**src/rtl/cpu_control_fsm.sv**
```systemverilog
// Multi-cycle control FSM for the lab CPU: registered decode, PC stall, mult sequencing,
// data-memory busywait tracking with timeout, and illegal-opcode trapping.
module cpu_control_fsm #(
    parameter int OPCODE_LSB      = 24,
    parameter int MULT_CYCLES     = 2,
    parameter int TIMEOUT_CYCLES  = 64,
    parameter bit TRAP_ON_ILLEGAL = 1'b1
) (
    input  logic        CLK,
    input  logic        RESET,
    input  logic        INSTR_VALID,
    input  logic [31:0] INSTRUCTION,
    input  logic        DMEM_BUSYWAIT,
    output logic [2:0]  ALUOP,
    output logic        MUX_2SCMPL,
    output logic        MUX_IMMD,
    output logic        REG_WRITE_EN,
    output logic        BEQ_EN,
    output logic        BNE_EN,
    output logic        JUMP_EN,
    output logic        SHIFT_EN,
    output logic [1:0]  SHIFTOP,
    output logic        MEM_READ,
    output logic        MEM_WRITE,
    output logic        MUX_MEMORY,
    output logic        PC_EN,
    output logic        ILLEGAL,
    output logic        TIMEOUT_ERR
);

    localparam int MAX_CNT = (MULT_CYCLES > TIMEOUT_CYCLES) ? MULT_CYCLES : TIMEOUT_CYCLES;
    localparam int CNT_W   = $clog2(MAX_CNT + 1);
    localparam logic [CNT_W-1:0] CNT_ONE   = CNT_W'(1);
    localparam logic [CNT_W-1:0] MULT_LAST = CNT_W'(MULT_CYCLES);
    localparam logic [CNT_W-1:0] TMO_LAST  = CNT_W'(TIMEOUT_CYCLES);

    typedef enum logic [1:0] {S_IDLE, S_EXEC, S_MEM, S_TRAP} state_t;

    typedef struct packed {
        logic [2:0] aluop;
        logic       mux_2scmpl;
        logic       mux_immd;
        logic       reg_write;
        logic       beq;
        logic       bne;
        logic       jump;
        logic       shift_en;
        logic [1:0] shiftop;
        logic       mem_read;
        logic       mem_write;
        logic       is_mult;
        logic       illegal;
    } decode_t;

    function automatic decode_t decode_op(input logic [7:0] op);
        decode_t d;
        d = '0;
        case (op)
            8'h00: begin d.mux_immd = 1'b1; d.reg_write = 1'b1; end
            8'h01: d.reg_write = 1'b1;
            8'h02: begin d.aluop = 3'b001; d.reg_write = 1'b1; end
            8'h03: begin d.aluop = 3'b001; d.mux_2scmpl = 1'b1; d.reg_write = 1'b1; end
            8'h04: begin d.aluop = 3'b010; d.reg_write = 1'b1; end
            8'h05: begin d.aluop = 3'b011; d.reg_write = 1'b1; end
            8'h06: begin d.aluop = 3'b111; d.jump = 1'b1; end
            8'h07: begin d.aluop = 3'b001; d.mux_2scmpl = 1'b1; d.beq = 1'b1; end
            8'h08: begin d.mem_read = 1'b1; d.reg_write = 1'b1; end
            8'h09: begin d.mux_immd = 1'b1; d.mem_read = 1'b1; d.reg_write = 1'b1; end
            8'h0A: d.mem_write = 1'b1;
            8'h0B: begin d.mux_immd = 1'b1; d.mem_write = 1'b1; end
            8'h0C: begin d.aluop = 3'b100; d.reg_write = 1'b1; d.is_mult = 1'b1; end
            8'h0D: begin
                d.aluop = 3'b101; d.mux_immd = 1'b1; d.reg_write = 1'b1;
                d.shift_en = 1'b1; d.shiftop = 2'b11;
            end
            8'h0E: begin
                d.aluop = 3'b101; d.mux_immd = 1'b1; d.reg_write = 1'b1;
                d.shift_en = 1'b1; d.shiftop = 2'b00;
            end
            8'h0F: begin
                d.aluop = 3'b110; d.mux_immd = 1'b1; d.reg_write = 1'b1;
                d.shift_en = 1'b1; d.shiftop = 2'b01;
            end
            8'h10: begin
                d.aluop = 3'b110; d.mux_immd = 1'b1; d.reg_write = 1'b1;
                d.shift_en = 1'b1; d.shiftop = 2'b10;
            end
            8'h11: begin d.aluop = 3'b111; d.mux_2scmpl = 1'b1; d.bne = 1'b1; end
            default: d.illegal = 1'b1;
        endcase
        return d;
    endfunction

    state_t           state_q, state_d;
    decode_t          dec_q, op_dec;
    logic [CNT_W-1:0] cnt_q, cnt_d;
    logic             illegal_q, timeout_q;
    logic             capture, set_illegal, set_timeout, illegal_pulse;
    logic             instr_unused;

    assign op_dec       = decode_op(INSTRUCTION[OPCODE_LSB +: 8]);
    assign instr_unused = ^INSTRUCTION;

    always_comb begin
        state_d       = state_q;
        cnt_d         = cnt_q;
        capture       = 1'b0;
        set_illegal   = 1'b0;
        set_timeout   = 1'b0;
        illegal_pulse = 1'b0;
        REG_WRITE_EN  = 1'b0;
        PC_EN         = 1'b0;
        BEQ_EN        = 1'b0;
        BNE_EN        = 1'b0;
        JUMP_EN       = 1'b0;
        MEM_READ      = 1'b0;
        MEM_WRITE     = 1'b0;
        case (state_q)
            S_IDLE: begin
                if (INSTR_VALID) begin
                    capture = 1'b1;
                    cnt_d   = CNT_ONE;
                    if (op_dec.illegal && TRAP_ON_ILLEGAL) begin
                        state_d     = S_TRAP;
                        set_illegal = 1'b1;
                    end else if (op_dec.mem_read || op_dec.mem_write) begin
                        state_d = S_MEM;
                    end else begin
                        state_d = S_EXEC;
                    end
                end
            end
            S_EXEC: begin
                if (!dec_q.is_mult || cnt_q == MULT_LAST) begin
                    PC_EN         = 1'b1;
                    REG_WRITE_EN  = dec_q.reg_write;
                    BEQ_EN        = dec_q.beq;
                    BNE_EN        = dec_q.bne;
                    JUMP_EN       = dec_q.jump;
                    illegal_pulse = dec_q.illegal;
                    state_d       = S_IDLE;
                    cnt_d         = '0;
                end else begin
                    cnt_d = cnt_q + CNT_ONE;
                end
            end
            S_MEM: begin
                MEM_READ  = dec_q.mem_read;
                MEM_WRITE = dec_q.mem_write;
                // The first MEM cycle never completes; completion wins over timeout.
                if (!DMEM_BUSYWAIT && cnt_q != CNT_ONE) begin
                    PC_EN        = 1'b1;
                    REG_WRITE_EN = dec_q.reg_write;
                    state_d      = S_IDLE;
                    cnt_d        = '0;
                end else if (DMEM_BUSYWAIT && cnt_q == TMO_LAST) begin
                    state_d     = S_TRAP;
                    set_timeout = 1'b1;
                end else begin
                    cnt_d = cnt_q + CNT_ONE;
                end
            end
            S_TRAP: ;
            default: state_d = S_IDLE;
        endcase
    end

    always_ff @(posedge CLK or negedge RESET) begin
        if (!RESET) begin
            state_q   <= S_IDLE;
            dec_q     <= '0;
            cnt_q     <= '0;
            illegal_q <= 1'b0;
            timeout_q <= 1'b0;
        end else begin
            state_q <= state_d;
            cnt_q   <= cnt_d;
            if (capture)     dec_q     <= op_dec;
            if (set_illegal) illegal_q <= 1'b1;
            if (set_timeout) timeout_q <= 1'b1;
        end
    end

    assign ALUOP       = dec_q.aluop;
    assign MUX_2SCMPL  = dec_q.mux_2scmpl;
    assign MUX_IMMD    = dec_q.mux_immd;
    assign SHIFT_EN    = dec_q.shift_en;
    assign SHIFTOP     = dec_q.shiftop;
    assign MUX_MEMORY  = dec_q.mem_read;
    assign ILLEGAL     = illegal_q | illegal_pulse;
    assign TIMEOUT_ERR = timeout_q;

endmodule

```
**config.mk**
```make
export PLATFORM = asap7
export DESIGN_NAME = cpu_control_fsm
export DESIGN_NICKNAME = d
export VERILOG_FILES = /design/src/rtl/cpu_control_fsm.sv
export SDC_FILE = /design/constraint.sdc
export NUM_CORES = 1
export LEC_CHECK = 0
export CAP_MARGIN = 20
export CELL_PAD_IN_SITES_DETAIL_PLACEMENT = 1
export CELL_PAD_IN_SITES_GLOBAL_PLACEMENT = 1
export CORE_ASPECT_RATIO = 1.4
export CORE_UTILIZATION = 45
export CORNER = BC
export CTS_BUF_LIST = BUFx4_ASAP7_75t_R BUFx8_ASAP7_75t_R
export CTS_CLUSTER_DIAMETER = 25
export CTS_CLUSTER_SIZE = 30
export DETAILED_ROUTE_END_ITERATION = 8
export DONT_BUFFER_PORTS = 1
export PLACE_DENSITY = 0.85
export SLEW_MARGIN = 20
export SYNTH_ARGS = -nofsm -noshare
export SYNTH_HDL_FRONTEND = slang
export SYNTH_SLANG_ARGS = --single-unit
```
**constraint.sdc**
```tcl
# times in ps, capacitances in fF
create_clock -name CLK -period 200 [get_ports CLK]
set_input_delay 40 -clock CLK [delete_from_list [all_inputs] [get_ports CLK]]
set_output_delay 40 -clock CLK [all_outputs]
set_load 1 [all_outputs]
```
**asap7_excerpts/config.mk**
```make
# Excerpt of asap7/config.mk
# The design's config.mk overrides what is set with ?=.
export DONT_USE_CELLS          = *x1p*_ASAP7* *xp*_ASAP7*
export DONT_USE_CELLS          += SDF* ICG*
export MIN_ROUTING_LAYER       ?= M2
export MIN_CLK_ROUTING_LAYER   ?= M4
export MAX_ROUTING_LAYER       ?= M7
```
**asap7_excerpts/tech.lef**
```lef
# Excerpt of asap7/lef/asap7_tech_1x_201209.lef
LAYER M2
  TYPE ROUTING ;
  DIRECTION HORIZONTAL ;
  WIDTH 0.018 ;
  PITCH 0.045 0.036 ;
END M2
LAYER M3
  TYPE ROUTING ;
  DIRECTION VERTICAL ;
  PITCH 0.036 ;
  WIDTH 0.018 ;
END M3
LAYER M4
  TYPE ROUTING ;
  DIRECTION HORIZONTAL ;
  PITCH 0.048 ;
  WIDTH 0.024 ;
END M4
LAYER M5
  TYPE ROUTING ;
  DIRECTION VERTICAL ;
  PITCH 0.048 ;
  WIDTH 0.024 ;
END M5
LAYER M6
  TYPE ROUTING ;
  DIRECTION HORIZONTAL ;
  PITCH 0.064 ;
  WIDTH 0.032 ;
END M6
LAYER M7
  TYPE ROUTING ;
  DIRECTION VERTICAL ;
  PITCH 0.064 ;
  WIDTH 0.032 ;
  TYPE ROUTING ;
  DIRECTION VERTICAL ;
END M7
# Excerpt of asap7/lef/asap7sc7p5t_28_R_1x_220121a.lef
SITE asap7sc7p5t
  CLASS CORE ;
  SIZE 0.054 BY 0.270 ;
END asap7sc7p5t
```
**asap7_excerpts/setRC.tcl**
```tcl
# Excerpt of asap7/setRC.tcl
# kohm/um and fF/um, for estimates until the routed wires are extracted.
set_layer_rc -layer M2 -resistance 4.62311E-02 -capacitance 1.84542E-01
set_layer_rc -layer M3 -resistance 3.63251E-02 -capacitance 1.53955E-01
set_layer_rc -layer M4 -resistance 2.03083E-02 -capacitance 1.89434E-01
set_layer_rc -layer M5 -resistance 1.93005E-02 -capacitance 1.71593E-01
set_layer_rc -layer M6 -resistance 1.18619E-02 -capacitance 1.76146E-01
set_layer_rc -layer M7 -resistance 1.25311E-02 -capacitance 1.47030E-01
set_wire_rc -signal -resistance 3.23151E-02 -capacitance 1.73323E-01
set_wire_rc -clock -resistance 5.13971E-02 -capacitance 1.44549E-01
```
**asap7_excerpts/cells.lib**
```liberty
/* Parts of the Liberty data used for synthesis and timing (excerpt, values as in the source). It
   holds, for a selection of cell families, the type with the most instances after synthesis of the
   first run. It also covers part of the worst setup path after synthesis of the first run. Delay
   tables are given for some arcs of that path. Further tables are examples, with their first few
   index points only. Units and nominal conditions, the same in each file, are given once. Other
   cells, attributes and tables are omitted. */
/* asap7/lib/NLDM/asap7sc7p5t_INVBUF_RVT_FF_nldm_220122.lib.gz */
library (asap7sc7p5t_INVBUF_RVT_FF_nldm_211120) {
  delay_model : table_lookup;
  capacitive_load_unit (1,ff);
  leakage_power_unit : "1pW";
  time_unit : "1ps";
  voltage_unit : "1V";
  input_threshold_pct_fall : 50;
  input_threshold_pct_rise : 50;
  nom_temperature : 0;
  nom_voltage : 0.77;
  output_threshold_pct_fall : 50;
  output_threshold_pct_rise : 50;
  slew_lower_threshold_pct_fall : 10;
  slew_lower_threshold_pct_rise : 10;
  slew_upper_threshold_pct_fall : 90;
  slew_upper_threshold_pct_rise : 90;
  operating_conditions (PVT_0P77V_0C) {
    process : 1;
    temperature : 0;
    voltage : 0.77;
  }
  cell (INVx1_ASAP7_75t_R) {
    area : 0.04374;
    leakage_power () {
      value : 32.6162;
    }
    pin (Y) {
      direction : output;
      function : "!A";
    }
    pin (A) {
      direction : input;
      capacitance : 0.683716;
      rise_capacitance : 0.683678;
      fall_capacitance : 0.683716;
    }
  }
}
/* asap7/lib/NLDM/asap7sc7p5t_SIMPLE_RVT_FF_nldm_211120.lib.gz */
library (asap7sc7p5t_SIMPLE_RVT_FF_nldm_250407) {
  lu_table_template (delay_template_7x7) {
    variable_1 : input_net_transition;
    variable_2 : total_output_net_capacitance;
  }
  power_lut_template (power_template_7x7) {
    variable_1 : input_transition_time;
    variable_2 : total_output_net_capacitance;
  }
  cell (AND3x2_ASAP7_75t_R) {
    area : 0.10206;
    pin (Y) {
      direction : output;
      function : "(A * B * C)";
      timing () {
        related_pin : "A";
        timing_sense : positive_unate;
        timing_type : combinational;
        cell_rise (delay_template_7x7) {
          index_1 ("5, 10, 20, 40, 80, 160, 320");
          index_2 ("1.44, 2.88, 5.76, 11.52, 23.04, 46.08, 92.16");
          values ( \
            "19.7908, 22.7188, 27.5813, 36.007, 51.625, 82.1707, 143.01", \
            "21.0839, 24.0122, 28.8687, 37.2853, 52.9175, 83.4654, 144.317", \
            "23.8646, 26.776, 31.6239, 40.0569, 55.6743, 86.2347, 147.083", \
            "28.2914, 31.2559, 36.2005, 44.7001, 60.3662, 90.9164, 151.755", \
            "34.4359, 37.4083, 42.3086, 50.8737, 66.7762, 97.4245, 158.276", \
            "42.8951, 46.0487, 51.075, 59.6349, 75.3844, 106.149, 167.247", \
            "54.5027, 57.9922, 63.3499, 72.1495, 87.9087, 118.352, 179.421" \
          );
        }
      }
    }
    pin (A) {
      direction : input;
      capacitance : 0.654126;
      rise_capacitance : 0.653265;
      fall_capacitance : 0.654126;
    }
    pin (B) {
      direction : input;
      capacitance : 0.612335;
      rise_capacitance : 0.612335;
      fall_capacitance : 0.60135;
    }
    pin (C) {
      direction : input;
      capacitance : 0.645518;
      rise_capacitance : 0.645518;
      fall_capacitance : 0.633676;
    }
  }
  cell (NAND2x1_ASAP7_75t_R) {
    area : 0.08748;
    cell_leakage_power : 73.0228;
    leakage_power () {
      value : 73.0228;
    }
    pin (Y) {
      direction : output;
      function : "(!A) + (!B)";
      internal_power () {
        related_pin : "B";
        rise_power (power_template_7x7) {
          index_1 ("5, 10, 20");
          index_2 ("0.72, 1.44, 2.88");
          values ( \
            "0.258992, 0.283162, 0.305277", \
            "0.236216, 0.257186, 0.281577", \
            "0.228164, 0.240709, 0.257539" \
          );
        }
      }
    }
    pin (A) {
      direction : input;
      capacitance : 1.07898;
      rise_capacitance : 1.07898;
      fall_capacitance : 1.04531;
    }
    pin (B) {
      direction : input;
      capacitance : 1.08055;
      rise_capacitance : 1.07894;
      fall_capacitance : 1.08055;
    }
  }
  cell (OR2x6_ASAP7_75t_R) {
    area : 0.17496;
    pin (Y) {
      direction : output;
      function : "(A) + (B)";
      timing () {
        related_pin : "A";
        timing_sense : positive_unate;
        timing_type : combinational;
        cell_rise (delay_template_7x7) {
          index_1 ("5, 10, 20, 40, 80, 160, 320");
          index_2 ("2.88, 5.76, 11.52, 23.04, 46.08, 92.16, 184.32");
          values ( \
            "14.7434, 16.6251, 19.7858, 25.3855, 35.9585, 56.7706, 98.2695", \
            "16.2903, 18.1678, 21.3321, 26.9284, 37.5068, 58.3276, 99.819", \
            "19.2979, 21.165, 24.3118, 29.9166, 40.4985, 61.3005, 102.793", \
            "23.758, 25.7035, 28.905, 34.5591, 45.1401, 65.9597, 107.451", \
            "29.6667, 31.7308, 35.0698, 40.7669, 51.348, 72.2457, 113.679", \
            "37.2975, 39.5923, 43.1721, 49.0557, 59.6876, 80.5112, 121.972", \
            "46.8863, 49.439, 53.4598, 59.7346, 70.4919, 91.2023, 132.592" \
          );
        }
      }
    }
    pin (A) {
      direction : input;
      capacitance : 1.11296;
      rise_capacitance : 1.11296;
      fall_capacitance : 1.11205;
    }
    pin (B) {
      direction : input;
      capacitance : 1.10821;
      rise_capacitance : 1.08337;
      fall_capacitance : 1.10821;
    }
  }
}
/* asap7/lib/NLDM/asap7sc7p5t_SEQ_RVT_FF_nldm_220123.lib */
library (asap7sc7p5t_SEQ_RVT_FF_nldm_220123) {
  power_lut_template (passive_power_template_7x1) {
    variable_1 : input_transition_time;
  }
  cell (DFFASRHQNx1_ASAP7_75t_R) {
    area : 0.37908;
    leakage_power () {
      value : 190.671;
    }
    pin (QN) {
      direction : output;
      function : "IQN";
    }
    pin (CLK) {
      direction : input;
      capacitance : 0.503152;
      rise_capacitance : 0.503152;
      fall_capacitance : 0.502958;
      internal_power () {
        when : "(!D * !RESETN * !SETN * !QN)";
        rise_power (passive_power_template_7x1) {
          index_1 ("5, 10");
          values ( \
            "0.3345, 0.32966" \
          );
        }
      }
    }
    pin (D) {
      direction : input;
      capacitance : 0.623429;
      rise_capacitance : 0.623429;
      fall_capacitance : 0.620511;
    }
    pin (RESETN) {
      direction : input;
      capacitance : 0.802909;
      rise_capacitance : 0.802909;
      fall_capacitance : 0.800303;
    }
    pin (SETN) {
      direction : input;
      capacitance : 1.16446;
      rise_capacitance : 1.16211;
      fall_capacitance : 1.16446;
    }
    ff (IQN,IQNN) {
      clear : "!SETN";
      clocked_on : "CLK";
      next_state : "!D";
      preset : "!RESETN";
    }
  }
}
```
* After elaboration in Yosys (flattened, before gate mapping)
Cells that the tools add are included.
** Operators by class
- Equality and inequality tests :: 26
- $add $sub $neg :: 1
- Bitwise gates (word level) :: 1
- Multiplexer cells :: 47
- Reduce and logical (&&, ||, !) cells :: 21
** Operators by type and width (count)
- 8-bit by 4-bit == test with 1-bit output, second input constant :: 8
- 8-bit by 3-bit == test with 1-bit output, second input constant :: 4
- 1-bit two-way mux :: 31
- 7-bit two-way mux :: 4
- 3-bit case mux with 7 select lines :: 1
- 7-bit case mux with 3 select lines :: 1
- 18-bit OR reduction :: 1
- 8-bit by 2-bit == test with 1-bit output, second input constant :: 2
- 8-bit by 5-bit == test with 1-bit output, second input constant :: 2
- 13-bit OR reduction :: 1
- 2-bit two-way mux :: 6
- 3-bit case mux with 4 select lines :: 1
- 2-bit OR reduction :: 5
- 8-bit by 1-bit == test with 1-bit output, second input constant :: 1
- 8-bit logical NOT :: 1
- 7-bit by 1-bit adder with 7-bit output, second input constant :: 1
- 7-bit by 2-bit == test with 1-bit output, second input constant :: 1
- 7-bit == test, second input constant :: 1
- 7-bit by 1-bit inequality test with 1-bit output, second input constant :: 1
- 7-bit OR reduction :: 1
- 3-bit inequality test, second input constant :: 2
- 2-bit case mux with 3 select lines :: 1
- 3-bit OR reduction :: 2
- 2-bit inequality test, second input constant :: 2
- 11 further kinds :: 15
** Word-level totals
- Output and inout bits :: 18
- Input port bits :: 36
- Bits in registers :: 27
- Logic and storage cells :: 113

* Logic depth before layout (Yosys ltp)
Gate-level depths: netlist of the first run.
- Depth after elaboration :: 8
- Mapped depth :: 7
- Depth with buffers taken out :: 5

* Least setup slack after synthesis of the first run
OpenSTA, ideal clock, no wires.
- Kind :: flip-flop to flip-flop
- Start :: register cnt_q[3]
- End :: register cnt_q[5]
- Data required time :: 185.2 ps
- Cell stages (with the launch flop) :: 7
- Clock period less this slack :: 197.2 ps
- Path buffers :: 1
- Path slack :: 2.8 ps
- Setup time :: 14.8 ps
- Arrival :: 182.4 ps
- Cell sequence :: DFFASRHQNx1 AND5x2 AND4x1 AO21x1 BUFx6f OR2x6 AND3x2
** Between the ends
- Word-level cells in the longest chain between the ends :: 4
- Elaborated cells on any way between the ends :: 13
- Classes of those cells :: 1 x add/sub; 4 x eq/ne; 4 x mux; 4 x reduce/logical
** RTL lines
- from (decl) :: line 96 : logic [CNT_W-1:0] cnt_q, cnt_d;
- from (signal assigned) :: line 177 : cnt_q <= cnt_d;
- 7-bit by 1-bit adder with 7-bit output (tied with other cells) :: line 144, 160
- 7-bit two-way mux (tied with other cells) :: line 156 : end else if (DMEM_BUSYWAIT && cnt_q == TMO_LAST) begin
- 7-bit two-way mux (tied with other cells) :: line 151 : if (!DMEM_BUSYWAIT && cnt_q != CNT_ONE) begin
- 7-bit case mux with 3 select lines or 3-bit AND reduction (tied branches)
Several ways; a longest one is shown, not always the timed one. The select of a mux whose other input is x is not followed.
A chain may end at the register's enable or synchronous reset.

* Worst setup path in the final report of the first run
- Start :: register cnt_q[4]
- End :: output REG_WRITE_EN
** Between the ends
- Word-level cells in the longest chain between the ends :: 4
- Elaborated cells on any way between the ends :: 7
- Classes of those cells :: 2 x eq/ne; 3 x mux; 2 x reduce/logical
** RTL lines
- 7-bit by 1-bit inequality test with 1-bit output or 7-bit by 2-bit == test with 1-bit output (tied branches) :: line 151, 134
- 1-bit logical AND or 1-bit logical OR (tied branches) :: line 151, 134
- 1-bit two-way mux (on tied branches) :: line 151, 134
- 1-bit case mux with 2 select lines * :: line 118 : case (state_q)
- to (decl) :: line 17 : output logic REG_WRITE_EN,
Mark *: on every way between the ends. The rest lies on a longest branch, timed or not.

* Cells and area after synthesis of the first run, for the excerpt's cell types
** Cells by type
- DFFASRHQNx1 :: count 27, area 10.235 sq um
- INVx1 :: count 22, area 0.962 sq um
- NAND2x1 :: count 18, area 1.575 sq um
- OR2x6 :: count 1, area 0.175 sq um
- AND3x2 :: count 1, area 0.102 sq um
- other types (29) :: count 118, area 12.437 sq um
- total :: count 187, area 25.486 sq um

* Cell delays on the worst setup path before layout of the first run
OpenSTA, ideal clock, no wires.
** Launch
- Kind :: flip-flop to flip-flop
- Launch clock arrival :: 0.0 ps
** Arcs
- DFFASRHQNx1 :: pins CLK to QN, transitions rise to rise, input slew 0.0 ps, fanout 5, load 4.80 fF, arc delay 51.2 ps, arrival at the output 51.2 ps
- AND5x2 :: pins D to Y, transitions rise to rise, input slew 38.4 ps, fanout 2, load 1.78 fF, arc delay 34.2 ps, arrival at the output 85.5 ps
- AND4x1 :: pins D to Y, transitions rise to rise, input slew 13.7 ps, fanout 3, load 1.92 fF, arc delay 27.0 ps, arrival at the output 112.5 ps
- AO21x1 :: pins A2 to Y, transitions rise to rise, input slew 17.5 ps, fanout 1, load 1.33 fF, arc delay 17.4 ps, arrival at the output 129.8 ps
- BUFx6f :: pins A to Y, transitions rise to rise, input slew 11.5 ps, fanout 8, load 7.08 fF, arc delay 15.5 ps, arrival at the output 145.3 ps
- OR2x6 :: pins A to Y, transitions rise to rise, input slew 10.5 ps, fanout 8, load 4.87 fF, arc delay 17.7 ps, arrival at the output 163.1 ps
- AND3x2 :: pins A to Y, transitions rise to rise, input slew 9.7 ps, fanout 1, load 0.62 fF, arc delay 19.3 ps, arrival at the output 182.4 ps
** At the end point
- Arrival :: 182.4 ps
- Data required time :: 185.2 ps
- Path slack :: 2.8 ps

==> flow_summary.json, run 1 <==
{
  "status": "finished with violations",
  "violations": "negative setup slack",
  "dr.first_iter.drc_count": 17,
  "track_usage": 0.0750,
  "h-tree-depth": 1,
  "grt_busiest_layer": "M3",
  "place_hpwl_um": 411,
  "p_per_area_nw_per_um2": 31200,
  "leakage_nw": 17.0,
  "final_cells": 299,
  "ys_ff_latch": 27,
  "clock_sinks": 27,
  "nets": 272,
  "ios": 54,
  "route.m4.wl_um": 33,
  "crit_chain": "BUFx3 -> AND5x2 -> AO31x2 -> OAI21x1 -> AND2x2",
  "drive_above_1_share": 0.336,
  "drv_cap": 0,
  "dr.pass1.iters": 4,
  "design_area_sq_um": 30.7,
  "max-vdd-ir-drop_uv": 4720,
  "area_delta_synth_final_pct": 20.3,
  "routed_via_density": 6.19,
  "synthCells": 187,
  "core_area_sq_um": 54.6,
  "grt_overflow_total": 0,
  "relSlewSlack": 0.714,
  "rows": 32,
  "hold_start": "INSTRUCTION[27]",
  "p_total_w": 0.000958,
  "first_global_vias": 1872,
  "layout_commonest_cell": "BUFx3",
  "max_freq_ghz": 4.53,
  "synth_area_sq_um": 25.5,
  "vias": 1851,
  "worst_pin_slew_ps": 91.6,
  "syn_avg_cell_area_sq_um": 0.136,
  "io_buffer_count": 0,
  "yosysUniqueCellTypes": 34,
  "yosys_warnings": 1,
  "tns_ps": -114,
  "period_needed_ps": 221,
  "die_area_sq_um": 91.2,
  "gr-usage-m2": 0.141,
  "cts_root_buf": "BUFx4",
  "grt_setup_unrepaired": "true",
  "drt-total-wl_um": 546,
  "cts_tree": "built",
  "use_m4": 0.0158,
  "setup_viol": 7,
  "drt-m2-wl_um": 178,
  "final_util": 0.562,
  "startpoint_type": "flop",
  "grt_pass1_wl_um": 874,
  "critPathTopFamily": "flip-flops",
  "routedWlPerCell_um": 1.83,
  "cp-end-kind": "primary output",
  "dpl-instance-area_sq_um": 28.4,
  "slew_violations": 0,
  "path_clk_slew_ps": 22,
  "clockBufferDepth": 2,
  "cts-buffers-inserted": 3,
  "crit_type": "reg -> out",
  "die_h_um": 10.9,
  "crit_arrival_ps": 181,
  "fin_ws_ps": -20.6,
  "seq_area_frac_synth": 0.402,
  "worstPathMaxFanout": 2,
  "crit_path_max_incr_delay_ps": 48,
  "fin_skew_ps": 1.81,
  "crit_buf_inv": 1,
  "cp.required_ps": 160,
  "dr_wl_m3_um": 316,
  "final_cell_mix": "BUFx3, DFFASRHQNx1, TIEHIx1",
  "grt_use_m3": 0.181,
  "hold_viol_final": 0,
  "die_w_um": 8.36,
  "grt_max_degree": 28,
  "r2r-start": "cnt_q[2]",
  "crit_path_top_delay_cell": "DFFASRHQNx1",
  "start_util": 0.467,
  "post-route-period-util": 1.10,
  "diodes": 0,
  "antenna_left": 0,
  "placedCellCount": 276,
  "remaining_drc_errors": 0,
  "hold_path_class": "in -> reg",
  "gp_congestion": 0.517,
  "crit_start": "cnt_q[4]",
  "clkLatencyLatePin_ps": 40
}
## logic make-up (layout without fill, tap and decap cells)
kind of cell              Yosys count  in the layout  synth area share
and+or+nand+nor                    68             68             0.255
AOI/OAI and AO/OA                  50             50             0.235
buffers and inverters              39             61            0.0944
DFF                                27             27             0.402
xor gates and xnor gates            2              2            0.0126
other                               1             27           0.00172
## power by group
part / switching, W / internal (W) / total, W
clock network: 0.0000604 / 0.0000482 / 0.000109
logic: 0.000246 / 0.000269 / 0.000515
registers: 0.0000552 / 0.000279 / 0.000334
total: 0.000361 / 0.000596 / 0.000958
## path summary, 6_finish.rpt
check | to | slack, ps | depth (start not counted)
max reg2reg | cnt_q[6] | -2 | 7
min | MUX_MEMORY | 0.3 | 1
max | REG_WRITE_EN | -21 | 5
min reg2reg | ALUOP[0] | 39 | 1
max in group asynchronous | TIMEOUT_ERR | 170 | 1
min in group asynchronous | ALUOP[2] | 8 | 1
## cell usage after synthesis, drive strengths merged
| cell type | count | area share |
|---|---|---|
| AO22 | 1 | 0.0051 |
| AND5 | 1 | 0.011 |
| DFFASRHQN | 27 | 0.40 |
| NAND3 | 1 | 0.0063 |
| AOI22 | 5 | 0.029 |
| AO21 | 7 | 0.024 |
| AND3 | 7 | 0.029 |
| OR3 | 14 | 0.048 |
| OAI21 | 10 | 0.046 |
| AND4 | 1 | 0.0040 |
| OA22 | 1 | 0.0057 |
| OA21 | 9 | 0.036 |
| XNOR2 | 2 | 0.013 |
| AO32 | 2 | 0.0092 |
| NOR2 | 6 | 0.021 |
| OA211 | 6 | 0.027 |
| AOI221 | 1 | 0.0080 |
| OR2 | 7 | 0.027 |
| NAND2 | 18 | 0.062 |
| OR4 | 3 | 0.012 |
| BUF | 17 | 0.057 |
| AO221 | 1 | 0.0057 |
| TIEHI | 1 | 0.0017 |
| AO31 | 1 | 0.0092 |
| AND2 | 10 | 0.034 |
| AOI211 | 1 | 0.0069 |
| INV | 22 | 0.038 |
| AOI21 | 5 | 0.023 |
## routing by layer
metal | part of all wire | vias up
M1 | - | 695
M2 | 0.33 | 1055
M3 | 0.58 | 80
M4 | 0.060 | 21
M5 | 0.031 | 0
M6 | 0 | 0
M7 | 0 | -
## what timing repair did
item                                    4_1_cts  5_1_grt
endpoints found under the hold margin        27        0
hold buffers                                  1        0
setup buffers                                13        6
pin swaps                                     4        7
gates resized for setup                       1        3
endpoints found under the setup margin        6        9
## per-stage QoR
step	setup WS, ps	hold WS (ps)
after floorplan	2.83	23.1
after global placement	7.19	23.8
after detailed placement	4.99	23.7
after CTS	-19.8	0.903
after global routing	-25.4	0.0769
final	-20.6	0.301
## sequential cells by signal (all words and copies together) (netlist names), 2 cells and up
signal	flops
SHIFTOP	2
ALUOP	3
cnt_q	7
state_q	2
dec_q	7
## final cells by class
cell class / instances / area [sq um]
well taps: 64 / 1.87
tie cells: 27 / 1.18
clock buffers: 4 / 0.408
repair buffers: 35 / 3.19
fillers: 415 / 23.9
flip-flops and latches: 27 / 10.2
multi-input cells: 120 / 12.8
inverters: 22 / 0.962
Power figures use the tool's default switching activity.
==> inputs of run 2 (changes only) <==
--- a/config.mk
+++ b/config.mk
@@ -17,6 +17,8 @@
 export DETAILED_ROUTE_END_ITERATION = 8
 export DONT_BUFFER_PORTS = 1
 export PLACE_DENSITY = 0.85
+export REMOVE_ABC_BUFFERS = 1
+export SKIP_LAST_GASP = 1
 export SLEW_MARGIN = 20
 export SYNTH_ARGS = -nofsm -noshare
 export SYNTH_HDL_FRONTEND = slang
==> flow_summary.json, run 2 (same netlist as run 1, synthesis figures left out) <==
{
  "route.m4.wl_um": 30,
  "drive_above_1_share": 0.330,
  "first_global_vias": 1709,
  "setup_viol": 14,
  "clkLatencyLatePin_ps": 41,
  "dr.pass1.iters": 2,
  "post-route-period-util": 1.10,
  "relSlewSlack": 0.711,
  "critPathTopFamily": "flip-flops",
  "drv_cap": 0,
  "holdWs_ps": 4.19,
  "remaining_drc_errors": 0,
  "grt_pass1_wl_um": 831,
  "hold_depth": 2,
  "grt_overflow_total": 0,
  "track_usage": 0.0715,
  "clock_sinks": 27,
  "hold_path_class": "in -> reg",
  "leakage_nw": 16.7,
  "vias": 1744,
  "r2r_slack_ps": -5,
  "p_per_area_nw_per_um2": 30700,
  "cp-end-kind": "primary output",
  "cts_tree": "built",
  "grt_max_degree": 28,
  "crit_type": "reg -> out",
  "intPower_w": 0.000577,
  "design_area_sq_um": 30.4,
  "fin_ws_ps": -20.0,
  "max_freq_ghz": 4.55,
  "hold_start": "INSTRUCTION[26]",
  "grt_setup_unrepaired": "true",
  "die_h_um": 10.9,
  "holdPathEnd": "MUX_IMMD",
  "power_frac_clock": 0.116,
  "cts-buffers-inserted": 3,
  "period_needed_ps": 220,
  "crit_chain": "BUFx3 -> AND5x2 -> AO31x2 -> OAI21x1 -> AND2x2",
  "die_area_sq_um": 91.2,
  "placedCellCount": 273,
  "routed_via_density": 5.93,
  "antenna_left": 0,
  "drt-m2-wl_um": 180,
  "p_seq_frac": 0.359,
  "h-tree-depth": 1,
  "startpoint_type": "flop",
  "gp_congestion": 0.509,
  "hold_viol_final": 0,
  "r2r.worst_path.cells": 7,
  "crit_path_max_incr_delay_ps": 48,
  "rows": 32,
  "final_cell_mix": "DFFASRHQNx1, TIEHIx1, BUFx3",
  "power_frac_comb": 0.525,
  "crit_path_top_delay_cell": "DFFASRHQNx1",
  "violations": "negative setup slack",
  "ios": 54,
  "dr.first_iter.drc_count": 22,
  "path_clk_slew_ps": 21,
  "io_buffer_count": 0,
  "switching_share": 0.381,
  "dr_wl_m3_um": 301,
  "core_area_sq_um": 54.6,
  "worst_pin_slew_ps": 92.4,
  "crit_buf_inv": 1,
  "clockBufferDepth": 2,
  "routedWlPerCell_um": 1.79,
  "r2r-end": "cnt_q[6]",
  "area_delta_synth_final_pct": 19.2,
  "slew_violations": 0,
  "status": "finished with violations",
  "drt-total-wl_um": 525,
  "final_util": 0.556,
  "dpl-instance-area_sq_um": 28.2,
  "cp.required_ps": 160,
  "place_hpwl_um": 389,
  "crit_arrival_ps": 180,
  "diodes": 0,
  "final_cells": 294,
  "start_util": 0.467,
  "switchingPower_w": 0.000355,
  "r2r-start": "cnt_q[1]",
  "fin_skew_ps": 2.26,
  "worstPathMaxFanout": 2,
  "nets": 267,
  "max-vdd-ir-drop_uv": 4780,
  "cts_root_buf": "BUFx4",
  "die_w_um": 8.36
}
==> run 2: changes by cell type in the layout (fill, tap and decap cells not counted) <==
cell / before / now
BUFx6f: 2 / 4
AO21x2: 1 / 2
BUFx3: 31 / 24
NOR2x2: 0 / 1
BUFx2: 1 / 2
NOR2x1: 6 / 5
AO21x1: 6 / 5
BUFx4f: 1 / 0
==> run 2: metrics by stage <==
| step | TNS (ps) | setup slack, ps | total power, W |
|---|---|---|---|
| detailed placement | 0 | 7.36 | 0.000760 |
| CTS | -115 | -19.1 | 0.000911 |
| global route | -181 | -25.2 | 0.000964 |
| floorplan | -30.8 | -5.70 | 0.000666 |
| global placement | 0 | 9.11 | 0.000752 |
| finish | -123 | -20.0 | 0.000932 |
==> run 2: cell type report <==
type                       instances  area [sq um]
fill                             404          24.2
multi-input combinational        120          12.9
sequential                        27          10.2
timing repair buffer              30          2.83
tap                               64          1.87
tie                               27          1.18
inverter                          22         0.962
clock buffer                       4         0.408
==> run 2: worst max-delay path by stage <==
stage	from	to	slack (ps)	cells after the start
after CTS	cnt_q[3]	REG_WRITE_EN	-19	5
after global placement	cnt_q[1]	cnt_q[0]	9	6
final	cnt_q[3]	REG_WRITE_EN	-20	5
after floorplan	cnt_q[3]	cnt_q[5]	-6	5
after global routing	cnt_q[3]	REG_WRITE_EN	-25	5
after detailed placement	cnt_q[1]	cnt_q[0]	7	6
==> run 2: metal layers <==
layer / global-route usage / up-vias / part of all wire
M1: - / 685 / -
M2: 0.141 / 982 / 0.34
M3: 0.166 / 60 / 0.57
M4: 0.0186 / 17 / 0.057
M5: 0.0184 / 0 / 0.025
M6: 0 / 0 / 0
M7: 0 / - / 0
==> run 2: power groups by stage <==
stage / Sequential [W] / Combinational [W] / Clock, W
2_1_floorplan: 0.000357 / 0.000309 / 0
3_3_place_gp: 0.000354 / 0.000398 / 0
3_5_place_dp: 0.000357 / 0.000404 / 0
4_1_cts: 0.000335 / 0.000467 / 0.000110
5_1_grt: 0.000339 / 0.000511 / 0.000114
6_report: 0.000335 / 0.000489 / 0.000108
==> run 2: repair_timing <==
| item | 4_1_cts | 5_1_grt |
|---|---|---|
| setup buffers | 12 | 3 |
| hold buffers | 1 | 1 |
| pin swaps | 3 | 8 |
| setup endpoints to repair | 6 | 11 |
| gates resized for setup | 3 | 4 |
| hold endpoints to repair | 27 | 1 |
==> inputs of run 3 (changes only) <==
--- a/config.mk
+++ b/config.mk
@@ -8,7 +8,7 @@
 export CAP_MARGIN = 20
 export CELL_PAD_IN_SITES_DETAIL_PLACEMENT = 1
 export CELL_PAD_IN_SITES_GLOBAL_PLACEMENT = 1
-export CORE_ASPECT_RATIO = 1.4
+export CORE_ASPECT_RATIO = 1.1
 export CORE_UTILIZATION = 45
 export CORNER = BC
 export CTS_BUF_LIST = BUFx4_ASAP7_75t_R BUFx8_ASAP7_75t_R
@@ -17,7 +17,6 @@
 export DETAILED_ROUTE_END_ITERATION = 8
 export DONT_BUFFER_PORTS = 1
 export PLACE_DENSITY = 0.85
-export REMOVE_ABC_BUFFERS = 1
 export SKIP_LAST_GASP = 1
 export SLEW_MARGIN = 20
 export SYNTH_ARGS = -nofsm -noshare
==> flow_summary.json, run 3 (same netlist as run 1, synthesis figures left out) <==
{
  "status": "finished with violations",
  "violations": "negative setup slack",
  "drt-total-wl_um": 517,
  "nets": 263,
  "num-fill-cells": 388,
  "ios": 54,
  "max-vdd-ir-drop_uv": 6540,
  "die_w_um": 9.18,
  "routed_via_density": 6.33,
  "core_area_sq_um": 53.9,
  "dr.pass1.iters": 3,
  "switchingPower_w": 0.000348,
  "post-route-period-util": 1.10,
  "die_area_sq_um": 90.8,
  "dpl_worst_slack_ps": 3.77,
  "hold_path_class": "in -> reg",
  "die_h_um": 9.89,
  "gp_congestion": 0.554,
  "drv_cap": 0,
  "diodes": 0,
  "r2r-start": "cnt_q[2]",
  "worstPathMaxFanout": 4,
  "clockBufferDepth": 2,
  "cts_root_buf": "BUFx4",
  "switching_share": 0.392,
  "r2r_slack_ps": -4,
  "fin_ws_ps": -20.9,
  "cp.required_ps": 160,
  "max_freq_ghz": 4.53,
  "hold_start": "INSTRUCTION[26]",
  "track_usage": 0.0721,
  "h-tree-depth": 1,
  "r2r.worst_path.cells": 7,
  "relSlewSlack": 0.715,
  "crit_buf_inv": 1,
  "first_global_vias": 1791,
  "tns_ps": -124,
  "place_hpwl_um": 393,
  "crit_arrival_ps": 181,
  "grt_setup_unrepaired": "true",
  "multi_input_area_sq_um": 12.8,
  "critPathTopFamily": "flip-flops",
  "slew_violations": 0,
  "dpl-instance-area_sq_um": 28.0,
  "clkLatencyLatePin_ps": 42,
  "period_needed_ps": 221,
  "cts-buffers-inserted": 3,
  "dr.first_iter.drc_count": 17,
  "io_buffer_count": 0,
  "path_clk_slew_ps": 22,
  "hold_depth": 2,
  "crit_chain": "NAND2x1 -> OR4x1 -> AO21x1 -> BUFx3 -> OAI21x1",
  "rows": 28,
  "holdPathEnd": "MUX_IMMD",
  "route.m4.wl_um": 30,
  "final_cell_mix": "DFFASRHQNx1, TIEHIx1, BUFx3",
  "crit_type": "reg -> out",
  "holdWs_ps": 2.27,
  "clock_sinks": 27,
  "remaining_drc_errors": 0,
  "setup_viol": 8,
  "crit_path_top_delay_cell": "DFFASRHQNx1",
  "drive_above_1_share": 0.305,
  "r2r-end": "cnt_q[6]",
  "startpoint_type": "flop",
  "grt_pass1_wl_um": 849,
  "grt_max_degree": 28,
  "p_per_area_nw_per_um2": 30100,
  "cp-end-kind": "primary output",
  "cts_tree": "built",
  "vias": 1784,
  "grt_overflow_total": 0,
  "worst_pin_slew_ps": 91.3,
  "antenna_left": 0,
  "drt-m2-wl_um": 195,
  "crit_path_max_incr_delay_ps": 48,
  "design_area_sq_um": 29.5,
  "power_frac_clock": 0.119,
  "p_seq_frac": 0.380,
  "hold_viol_final": 0,
  "dr_wl_m3_um": 272,
  "start_util": 0.473,
  "intPower_w": 0.000541,
  "power_frac_comb": 0.502,
  "routedWlPerCell_um": 1.83,
  "fin_skew_ps": 3.44,
  "area_delta_synth_final_pct": 15.8,
  "seq_area_sq_um": 10.2,
  "leakage_nw": 16.0
}
-- run 3: power by group through the flow --
stage,registers [W],logic (W),clock network [W]
after floorplan,0.000337,0.000388,0
after global placement,0.000359,0.000381,0
after detailed placement,0.000362,0.000388,0
after CTS,0.000337,0.000436,0.000107
after global routing,0.000342,0.000469,0.000112
final,0.000337,0.000446,0.000105
-- run 3: cell type report --
cell class                 instances  share of cell area
tie                               27              0.0400
clock buffer                       3              0.0104
sequential                        27               0.347
clock inverter                     1             0.00296
multi-input combinational        120               0.434
tap                               56              0.0553
inverter                          22              0.0326
timing repair buffer              26              0.0781
-- run 3: per-stage QoR --
stage / power, W / std cells / utilization
finish: 0.000889 / 282 / 0.548
global route: 0.000923 / 282 / 0.548
CTS: 0.000881 / 280 / 0.544
detailed placement: 0.000750 / 265 / 0.520
global placement: 0.000740 / 265 / 0.520
floorplan: 0.000725 / 213 / -
-- run 3: per-layer routing --
metal | part of all wire | global-route usage
M2 | 0.38 | 0.151
M3 | 0.53 | 0.157
M4 | 0.058 | 0.0177
M5 | 0.037 | 0.0239
M6 | 0 | 0
M7 | 0 | 0
-- run 3: worst max-delay path by stage --
stage | depth (start not counted) | startpoint | end
4_1_cts | 5 | cnt_q[4] | REG_WRITE_EN
2_1_floorplan | 6 | cnt_q[3] | cnt_q[5]
6_report | 5 | cnt_q[2] | ILLEGAL
3_5_place_dp | 6 | cnt_q[2] | cnt_q[0]
5_1_grt | 5 | cnt_q[2] | ILLEGAL
3_3_place_gp | 6 | cnt_q[2] | cnt_q[0]
-- run 3: timing repair --
| action | 4_1_cts | 5_1_grt |
|---|---|---|
| resized for setup | 0 | 0 |
| hold endpoints to repair | 28 | 0 |
| pin swaps | 2 | 4 |
| setup buffers | 9 | 2 |
| endpoints found under the setup margin | 8 | 12 |
| hold buffers | 2 | 0 |
